## src/rtl/pulse_shaper.sv

```systemverilog
// pulse_shaper
//   Turns each rising edge on trig into an output pulse that is high for
//   exactly MIN_HIGH cycles and then low for at least MIN_LOW cycles, so it
//   survives a downstream inertial filter of either width. Edges that arrive
//   while a pulse or gap is in progress are queued in a saturating counter and
//   replayed in order. All outputs are flop outputs.
//
// Ports
//   clk       single clock, rising edge
//   rst       synchronous, active-high reset
//   trig      event input; a sampled 0->1 transition is one event
//   pulse     shaped output pulse
//   busy      1 while a pulse or its trailing gap is in progress
//   pend_cnt  number of queued events not yet emitted
//   overflow  sticky flag: an event was lost with the queue full
module pulse_shaper #(
    parameter int MIN_HIGH = 5,
    parameter int MIN_LOW  = 5,
    parameter int PEND_W   = 3
) (
    input  logic              clk,
    input  logic              rst,
    input  logic              trig,
    output logic              pulse,
    output logic              busy,
    output logic [PEND_W-1:0] pend_cnt,
    output logic              overflow
);

    localparam int CNT_MAX = (MIN_HIGH > MIN_LOW) ? MIN_HIGH : MIN_LOW;
    localparam int CNT_W   = $clog2(CNT_MAX) + 1;

    localparam logic [CNT_W-1:0]  HIGH_LOAD = CNT_W'(MIN_HIGH - 1);
    localparam logic [CNT_W-1:0]  LOW_LOAD  = CNT_W'(MIN_LOW - 1);
    localparam logic [CNT_W-1:0]  CNT_ONE   = CNT_W'(1);
    localparam logic [PEND_W-1:0] PEND_ONE  = PEND_W'(1);
    localparam logic [PEND_W-1:0] PEND_MAX  = {PEND_W{1'b1}};

    typedef enum logic [1:0] {
        IDLE = 2'd0,
        HIGH = 2'd1,
        GAP  = 2'd2
    } state_t;

    state_t             state_r;
    logic [CNT_W-1:0]   cnt_r;
    logic               trig_d_r;

    logic               ev_s;
    logic               start_s;
    logic               deq_s;
    logic               enq_s;
    logic [PEND_W-1:0]  pend_nxt_s;
    logic               ovf_set_s;

    // Edge detect and per-state start / dequeue / enqueue decisions.
    always_comb begin
        ev_s    = trig & ~trig_d_r;
        start_s = 1'b0;
        deq_s   = 1'b0;
        enq_s   = 1'b0;
        case (state_r)
            IDLE: begin
                // A leftover queued event (from an edge that landed on the
                // GAP->IDLE edge) is served first; a fresh edge then queues.
                start_s = ev_s | (pend_cnt != '0);
                deq_s   = (pend_cnt != '0);
                enq_s   = ev_s & (pend_cnt != '0);
            end
            HIGH: begin
                enq_s = ev_s;
            end
            GAP: begin
                start_s = (cnt_r == '0) && (pend_cnt != '0);
                deq_s   = (cnt_r == '0) && (pend_cnt != '0);
                enq_s   = ev_s;
            end
            default: begin
                start_s = 1'b0;
                deq_s   = 1'b0;
                enq_s   = 1'b0;
            end
        endcase
    end

    // Pending-queue next value; a same-edge enqueue and dequeue cancel out,
    // so an event arriving at saturation alongside a dequeue is not lost.
    always_comb begin
        pend_nxt_s = pend_cnt;
        ovf_set_s  = 1'b0;
        if (enq_s && !deq_s) begin
            if (pend_cnt == PEND_MAX) begin
                ovf_set_s = 1'b1;
            end else begin
                pend_nxt_s = pend_cnt + PEND_ONE;
            end
        end else if (deq_s && !enq_s) begin
            pend_nxt_s = pend_cnt - PEND_ONE;
        end else begin
            pend_nxt_s = pend_cnt;
        end
    end

    // Main FSM with registered pulse/busy/queue/overflow outputs.
    always_ff @(posedge clk) begin
        if (rst) begin
            state_r  <= IDLE;
            cnt_r    <= '0;
            trig_d_r <= 1'b1;   // trig held high through reset is not an event
            pulse    <= 1'b0;
            busy     <= 1'b0;
            pend_cnt <= '0;
            overflow <= 1'b0;
        end else begin
            trig_d_r <= trig;
            pend_cnt <= pend_nxt_s;
            overflow <= overflow | ovf_set_s;
            case (state_r)
                IDLE: begin
                    if (start_s) begin
                        state_r <= HIGH;
                        cnt_r   <= HIGH_LOAD;
                        pulse   <= 1'b1;
                        busy    <= 1'b1;
                    end else begin
                        pulse   <= 1'b0;
                        busy    <= 1'b0;
                    end
                end
                HIGH: begin
                    busy <= 1'b1;
                    if (cnt_r == '0) begin
                        state_r <= GAP;
                        cnt_r   <= LOW_LOAD;
                        pulse   <= 1'b0;
                    end else begin
                        cnt_r   <= cnt_r - CNT_ONE;
                        pulse   <= 1'b1;
                    end
                end
                GAP: begin
                    if (start_s) begin
                        state_r <= HIGH;
                        cnt_r   <= HIGH_LOAD;
                        pulse   <= 1'b1;
                        busy    <= 1'b1;
                    end else if (cnt_r != '0) begin
                        cnt_r   <= cnt_r - CNT_ONE;
                        pulse   <= 1'b0;
                        busy    <= 1'b1;
                    end else begin
                        state_r <= IDLE;
                        pulse   <= 1'b0;
                        busy    <= 1'b0;
                    end
                end
                default: begin
                    state_r <= IDLE;
                    cnt_r   <= '0;
                    pulse   <= 1'b0;
                    busy    <= 1'b0;
                end
            endcase
        end
    end

endmodule

```

## config.mk

```make
export PLATFORM = asap7
export DESIGN_NAME = pulse_shaper
export DESIGN_NICKNAME = d
export VERILOG_FILES = /design/src/rtl/pulse_shaper.sv
export SDC_FILE = /design/constraint.sdc
export NUM_CORES = 1
export LEC_CHECK = 0
export BUFFER_PORTS_ARGS = -buffer_cell BUFx4_ASAP7_75t_R
export CAP_MARGIN = 10
export CORE_MARGIN = 1
export CORE_UTILIZATION = 30
export CORNER = BC
export DETAILED_ROUTE_END_ITERATION = 8
export PLACE_DENSITY = 0.57
export SYNTH_ARGS = -nofsm -noshare
export SYNTH_HDL_FRONTEND = slang
export SYNTH_SLANG_ARGS = --single-unit
```

## constraint.sdc

```tcl
# times in ps, capacitances in fF
create_clock -name clk -period 490 [get_ports clk]
set_input_delay 0 -clock clk [delete_from_list [all_inputs] [get_ports clk]]
set_output_delay 0 -clock clk [all_outputs]
set_load 3 [all_outputs]
```

After elaboration in Yosys (flattened, before gate mapping)
Cells that the tools add are included.
- bits in registers: 13
- bits of input ports: 3
- output and inout port bits: 6
- add/sub/neg operators: 3
- eq/ne operators: 8
- muxes and demuxes: 24
- bitwise logic cells: 5
- reductions and logical operators: 15
- operators with widths (cell ; number):
    two-way mux 4 bit ; 4
    one-hot mux 4 bit (3 select lines) ; 1
    two-way mux 3 bit ; 3
    two-way mux 2 bit ; 4
    one-hot mux 1 bit (2 select lines) ; 4
    two-way mux 1 bit ; 6
    != test 2 bit, second input constant ; 3
    != test 3 bit, second input constant ; 2
    one-hot mux 2 bit (3 select lines) ; 1
    logical NOT 4 bit ; 1
    AND reduction 2 bit ; 2
    nonzero test 4 bit ; 1
    OR reduction 2 bit ; 2
    subtractor 4 x 1 -> 4 bit, second input constant ; 1
    adder 3 x 1 -> 3 bit, second input constant ; 1
    == test 3 bit, second input constant ; 1
    logical AND 1 bit ; 3
    one-hot mux 1 bit (3 select lines) ; 1
    AND reduction 3 bit ; 1
    nonzero test 3 bit ; 1
    subtractor 3 x 1 -> 3 bit, second input constant ; 1
    AND 1 bit ; 2
    == test 2 x 1 -> 1 bit, second input constant ; 1
    == test 2 bit, second input constant ; 1
    5 further kinds ; 7

Depth between registers and ports, before layout
Gate-level depths: netlist of the first run.
- depth after elaboration: 8
- mapped depth: 9

Least setup slack after synthesis of the first run
Ideal clock, no wire load.
- path kind: register to register
- start point: register cnt_r[0]
- end point: register pend_cnt[2]
- setup time: 15.0 ps
- arrival time: 208.6 ps
- required time: 475.0 ps
- setup slack: 266.3 ps
- cell stages (with the launch flop): 10
- path buffers: 1
- period minus slack after synthesis: 223.7 ps
- cell sequence: DFFHQNx1 > AND4x1 > BUFx6f > AO211x2 > AO21x1 > FAx1 > INVx1 > AO211x2 > AO22x1 > AO21x2
- word-level cells in the longest chain between the ends: 7
- elaborated cells on any way between the ends: 10
- ends and longest elaborated chain (item ; RTL line ; text):
    start: declaration ; 46 ; logic [CNT_W-1:0] cnt_r;
    start signal: assignment ; 137 ; cnt_r <= cnt_r - CNT_ONE;
    start signal: assignment ; 148 ; cnt_r <= cnt_r - CNT_ONE;
    logical NOT 4 bit (*) ; 75 ; deq_s = (cnt_r == '0) && (pend_cnt != '0);
    logical AND 1 bit (*) ; 75 ;
    one-hot mux 1 bit (2 select lines) (*) ; 62 ; case (state_r)
    logical NOT 1 bit ; 91 ; if (enq_s && !deq_s) begin
    logical AND 1 bit ; 91 ;
    != test 2 bit (no source line) / nonzero test 2 bit (equally long branches) ; n/a ;
    AND reduction 2 bit (no source line) ; n/a ;
    end signal: assignment ; 116 ; pend_cnt <= pend_nxt_s;
    end: declaration ; 26 ; output logic [PEND_W-1:0] pend_cnt,
Every way passes the cells marked *; elsewhere a longest branch is shown, timed or not.
A chain may end at the register's enable or synchronous reset.

Worst setup path after layout of the first run
Same ends and word-level chain as after synthesis.

==> summary by stage, run 1 <==
Run status
The run finished with clean final reports.

Floorplan
The standard cell core area is 39.2 um^2. For this configuration, the core starts out at a cell density of 30.9%. The die covers 69.8 um^2. 9 I/O pins were placed. In this run the core area contains 23 standard-cell rows. From left edge to right edge, the die measures 8.36 um. The y dimension of the die is 8.36 um.

Critical path
The worst setup path is launched from a flop. The capturing element type of the critical path is a flop. The critical path arrival is 263 ps.

For the worst flop-to-flop path, the logic depth is 8. At the worst endpoint, the required time is 514 ps. The category of the critical setup timing path is flop to flop.

The largest driver fanout on the critical path is 10.

Synth
After synthesis, the largest family of logic cells by area is compound AO/OA/AOI/OAI gates. The adder and majority gate portion of the synthesized area is 1.68%. The synthesized netlist devotes 30.7% of its cell area to compound gates.

The synthesized design contains 13 register bits. Of all flip-flops after synthesis, the portion carrying an async set or reset was 0%. For this run, the number of Yosys warnings is 1.

The synthesized netlist devotes 1.32% of its cell area to XOR and XNOR gates. The prevailing post-synth register cell is DFFHQNx1_ASAP7_75t_R. For this run, the register share of the synthesized area comes to 31.3%. The synthesized netlist cell count is 95.

The cell area that synthesis handed to floorplanning was 12.1 um^2. The total nets after synthesis is 99. The post-synthesis cell type count is 28. The synthesized netlist devotes 27.1% of its cell area to simple gates. A synthesized cell averages 0.128 um^2.

Timing
Setup repair after global routing left no endpoint under its margin. The fmax is 4190 MHz. Measured against its own limit, the worst slew margin works out to 79.1%. The final critical path takes up 48.7% of the cycle.

The number of hold-slack violations in the final timing report was 0. The max-slew violation count was 0. The shortest clock period the worst path allows after layout is 239 ps. Setup slack closes at 251 ps. In the final timing run, aggregate negative setup slack is 0 ps. The worst clock skew is 1.87 ps.

The final setup violation count is 0. The slew at the pin closest to its max-slew limit is 66.9 ps.

CTS
The deepest clock path buffer count is 2. The CTS H-tree depth is 1. At the later pin of the worst-skew pair, clock insertion delay measures 31 ps.

After clock tree synthesis, the setup repair step added 0 buffers. The tree is rooted in a BUFx2_ASAP7_75t_R. The post-CTS clock slew at the launch and capture registers of the worst setup and hold paths is 19 ps. In this run, CTS created clock tree buffers numbering 3. The number of gates resized after CTS was 0.

Hold repair after CTS inserted 3 buffers. The TritonCTS clock tree is done. The clock net in this run drives a total of 13 sinks.

Place
The pre-CTS setup slack is 248 ps. At the end of routability-driven placement, the weighted congestion stood at 0.468. After legalization and detailed placement, the total HPWL measured 153 um.

The number of I/O port buffers is 8. Summing all placed instances gives a cell area of 13.8 um^2.

Global route
The largest net degree at the start of global routing is 12. The number of global-route vias before repair was 833. The aggregate global routing overflow is 0. In the global route stage, overall resource usage came out at 4.08%.

The wire length of the first global-routing pass is 357 um.

Finish
The number of antenna diodes is 0. The final cell utilization of the core is 36.6%. Summing all flip-flop and latch instances after layout gives 3.79 um^2. The filler cell count is 196.

The relative area change from synthesis to final layout is 18.4%. The area occupied by multi-input gates is 7.36 um^2. The final net count is 110.

The most common cell after layout, fill and taps aside is DFFHQNx1_ASAP7_75t_R. In the layout the commonest cells are DFFHQNx1_ASAP7_75t_R (13), INVx1_ASAP7_75t_R (12), NAND2x1_ASAP7_75t_R (9). The post-route netlist has 33.3% of its cells at a drive strength greater than 1. Once layout is done, the placed cells without fillers occupy 14.3 um^2.

Drt
Detailed routing inserted a total of 825 vias. After detailed routing, the number of remaining DRC violations is 0. The final layout contains routed wiring with a total length of 204 um.

The number of DRC markers after the initial detailed-route iteration is 18. The number of nets still failing antenna checks after routing is 0. Dividing the detail-routed wire length by the instance count gives 1.35 um. The count of TritonRoute iterations in the first routing pass is 2. The number of vias per cell after detailed routing is 5.46.

Pwr
The maximum resistive drop on vdd is 3.77 mV. The power per cell area is 17,400 nW/um^2. In this run the static leakage power is 0.00788 uW.

Run
Across the run, the number of max-cap violations was 0.

Worst hold path
The type of the tightest min-delay check is input pin to flop. The number of instances on the worst hold path is 3.
per-stage QoR:
step / hold WS, ps / power [uW] / cells
2_1_floorplan: 5.24 / 218 / 95
3_3_place_gp: 18.8 / 225 / 144
3_5_place_dp: 18.9 / 226 / 144
4_1_cts: 1.32 / 251 / 151
5_1_grt: 0.707 / 259 / 151
6_report: 1.48 / 249 / 151
synth_stat cells, drive strengths merged (2+ instances only):
cell type	n	area [um^2]
NAND2	9	0.787
AOI211	3	0.525
AO21	5	0.452
BUF	5	0.437
OAI21	2	0.233
AOI21	5	0.583
AO211	3	0.700
AND4	6	0.627
OR3	5	0.481
AND3	5	0.437
DFFHQN	13	3.79
NOR2	4	0.350
AND2	4	0.350
INV	12	0.525
OA21	5	0.510
sequential cells by signal, summed over array words and instances (netlist names):
name,count
pulse,1
busy,1
pend_cnt,3
overflow,1
trig_d_r,1
cnt_r,4
state_r,2
layer usage:
| layer | wire [um] | up-vias | track usage (%) |
|---|---|---|---|
| M1 | - | 350 | - |
| M2 | 89 | 446 | 8.98 |
| M3 | 100 | 23 | 8.30 |
| M4 | 11 | 6 | 1.88 |
| M5 | 3 | 0 | 0.699 |
| M6 | 0 | 0 | 0 |
| M7 | 0 | - | 0 |
final timing paths:
path	slack [ps]	from	to
setup / recovery	251	cnt_r[0]$_SDFFE_PP0P_	pend_cnt[2]$_SDFFE_PP0P_
hold / removal	1	trig	trig_d_r$_SDFF_PP1_
setup reg to reg	251	cnt_r[0]$_SDFFE_PP0P_	pend_cnt[2]$_SDFFE_PP0P_
hold reg to reg	36	cnt_r[3]$_SDFFE_PP0P_	cnt_r[3]$_SDFFE_PP0P_
power by group:
group	total, uW	internal (uW)	leakage (uW)	switching, uW
Sequential	81.2	62.8	0.00208	18.4
Combinational	143	67.1	0.00563	76.0
Clock	25.1	10.9	0.000174	14.2
Total	249	141	0.00788	109
cell families after synthesis:
| group | after synthesis |
|---|---|
| compound gates | 28 |
| simple gates | 35 |
| xor+xnor | 1 |
| buf+inv | 17 |
| fa+ha+maj | 1 |
| flops | 13 |
critical path, stage by stage, from the launching register on:
cell and delay (ps):
DFFHQNx1_ASAP7_75t_R 52, AND4x1_ASAP7_75t_R 48, AO211x2_ASAP7_75t_R 33, AO21x1_ASAP7_75t_R 19
FAx1_ASAP7_75t_R 19, INVx1_ASAP7_75t_R 11, AO211x2_ASAP7_75t_R 18, AO22x1_ASAP7_75t_R 16
AO21x2_ASAP7_75t_R 14
final cells by class:
type	instances	area share, %
Sequential cell	13	26.4
Clock buffer	4	2.03
Multi-Input combinational cell	65	51.3
Tap cell	46	9.35
Timing Repair Buffer	11	7.22
Inverter	12	3.66
Note: power is estimated with default switching activity, not from simulation.
==> run 2, diff against run 1 <==
==> constraint.sdc (replaced) <==
# times in ps, capacitances in fF
create_clock -name clk -period 228 [get_ports clk]
set_input_delay 0 -clock clk [delete_from_list [all_inputs] [get_ports clk]]
set_output_delay 0 -clock clk [all_outputs]
set_load 3 [all_outputs]
==> run 2 against run 1 <==
Effect of this change:
- clock skew down 0.20 ps
- worst hold slack gained 1.0 ps
- final area rose by 3.7%
- via count rose by 8.5%
- sequential share of layout area is 0.93 points lower
- die area unchanged
- register-to-register slack worse by 230 ps
- critical path type unchanged
- global-route usage shrank 0.065 points
- sequential cell count unchanged
- cell count rose by 4.0%
- critical endpoint unchanged
- non-clock buffer count increased by 6
- setup slack got worse by 230 ps
==> summary by stage, run 2 (same netlist as run 1, synthesis figures left out) <==
Drt
The number of nets still failing antenna checks after routing is 0. For this run, the detailed router's first-pass iteration total came to 4. The total number of vias is 895. Using the TritonRoute via totals, the vias-per-cell ratio works out to 5.70. The number of DRC violations after detailed routing is 0. After detailed routing, the average wire length per cell comes to 1.30 um. The number of DRC markers after the initial detailed-route iteration is 14.

Wires add up to 204 um.

CTS
The deepest clock path buffer count is 2. In this run, post-CTS hold repair placed 3 buffers. The TritonCTS clock tree is done. In this run the post-CTS setup repair buffer count came out at 0. The tree is rooted in a BUFx2_ASAP7_75t_R.

The CTS H-tree depth is 1. After clock tree synthesis, the clock-pin slew on the worst setup and hold paths is 17 ps. The number of clock sinks is 13.

The clock latency on the worst-skew pair is 31 ps. In this run, CTS created clock tree buffers numbering 3. Once the clock tree was built, the resizer swapped 0 gates to a different size.

Timing
The final setup violation count is 0. The final critical path takes up 91.5% of the cycle. Setup repair after global routing left no endpoint under its margin. The worst path in the final design needs a cycle of 209 ps, including I/O delays and setup. The fmax is 4790 MHz. Measured against its own limit, the worst slew margin works out to 81.3%.

The number of hold-slack violations in the final timing report is 0. The max-slew violation count is 0. The summed negative setup slack over all endpoints is 0 ps.

The slew at the pin closest to its max-slew limit is 59.8 ps. Between clock sinks in the finished design, the worst skew comes to 1.67 ps.

Floorplan
Once the floorplan was initialized, standard cells occupied 30.9% of the core. 9 I/O pins were placed. The die covers 69.8 um^2. After floorplanning, the core was sized to cover 39.2 um^2. The floorplan step set the die width to 8.36 um. The number of standard-cell rows in the floorplan is 23.

The y dimension of the die is 8.36 um.

Global route
For this run, the total global-route usage over all layers was measured as 4.02%. Entering global routing, the biggest net connects 11 pins. The number of global-route vias before repair is 847. The wire length of the first global-routing pass is 352 um.

The aggregate global routing overflow is 0.

Place
During placement, the flow inserted port buffers numbering 8. Counting tap cells, the placed design contains a total of 150 instances. The final estimated routing congestion in global placement is 0.458. The placed wire-length estimate after detailed placement is 159 um.

Finish
The flip-flop count of the largest register, all copies and words added is 4. The final cell utilization of the core is 37.9%. Leaving out fill and tap cells, the most frequent cell in the layout is DFFHQNx1_ASAP7_75t_R.

The final net count is 116. In the layout the commonest cells are DFFHQNx1_ASAP7_75t_R (13), INVx1_ASAP7_75t_R (12), NAND2x1_ASAP7_75t_R (9). The area growth from synthesis to layout is 22.7%. In the final layout, the registers with the most flip-flops are cnt_r (4), pend_cnt (3), state_r (2). The number of antenna diodes is 0. The register ranked first by flip-flop count is cnt_r. The count of cells in the finished layout, fillers not included, comes to 157. The fraction of layout instances using a drive strength above 1 is 36.9%.

Critical path
By instance count, the cell type seen most on the critical path is AO211x2_ASAP7_75t_R. The largest single stage delay on the critical path is 47 ps. Broken down by cell family, the worst path's largest delay share belongs to compound AO/OA/AOI/OAI gates. The worst setup path is captured at a flop. Data arrives at the worst endpoint at 233 ps. The required time at the endpoint of the critical path is 252 ps. The critical path buffer and inverter count is 1. The cell type of the slowest stage on the worst timing path is DFFHQNx1_ASAP7_75t_R.

The category of the critical setup timing path is flop to flop. In this run the worst path has a maximum fanout of 4. Traced cell by cell, the critical path runs through AND4x1 > AO211x2 > AO21x1 > FAx1 > INVx1 > AO211x2 > AO22x1 > AO21x2.

STA classifies the critical path startpoint as a flop.

Pwr
The leakage power summed over all cells is 0.00849 uW. VDD sags by at most 7.29 mV. Dividing total power by cell area gives a power density of 38,300 nW/um^2.

Worst hold path
The type of the tightest min-delay check is input pin to flop.

Run
Max-cap violations in this run came to 0.

Run status
The run finished with clean final reports.
==> run 2: final timing paths <==
kind / start / end / slack, ps / depth (start not counted)
worst max-delay path: cnt_r[1]$_SDFFE_PP0P_ / pend_cnt[2]$_SDFFE_PP0P_ / 19 / 8
worst min-delay path: trig / trig_d_r$_SDFF_PP1_ / 3 / 3
worst max register to register: cnt_r[1]$_SDFFE_PP0P_ / pend_cnt[2]$_SDFFE_PP0P_ / 19 / 8
worst min register to register: cnt_r[3]$_SDFFE_PP0P_ / cnt_r[3]$_SDFFE_PP0P_ / 36 / 1
==> run 2: worst min-delay path, cell delays in order <==
cell	delay (ps)
BUFx2_ASAP7_75t_R	10
BUFx4_ASAP7_75t_R	19
OR2x2_ASAP7_75t_R	16
==> run 2: layout make-up <==
cell class                 instances  area (um^2)
fill                             205         24.4
multi-input combinational         65         7.36
sequential                        13         3.79
timing repair buffer              17         1.56
tap                               46         1.34
inverter                          12        0.525
clock buffer                       4        0.292
==> run 2: per-layer routing <==
metal	vias up	share of wire [%]	routed length (um)	track usage [%]
M7	-	0	0	0
M1	362	-	-	-
M4	11	8.8	18	2.00
M5	0	2.5	5	0.762
M6	0	0	0	0
M3	50	47	96	7.69
M2	472	41	84	9.17
==> run 2: power breakdown <==
group          internal, uW  total (uW)  switching [uW]  leakage (uW)
clock                  23.3        51.6            28.3      0.000174
sequential              136         158            21.8       0.00208
combinational           169         360             191       0.00624
==> run 2: metrics by stage <==
| stage | hold WS [ps] | power [uW] | setup WS, ps | instance area [um^2] |
|---|---|---|---|---|
| finish | 2.52 | 570 | 19.4 | 14.9 |
| global route | 1.41 | 591 | 14.9 | 14.9 |
| floorplan | 5.24 | 468 | 4.35 | 12.1 |
| detailed placement | 18.8 | 522 | 15.8 | 14.4 |
| global placement | 18.7 | 520 | 18.1 | 14.4 |
| CTS | 1.61 | 574 | 19.7 | 14.9 |
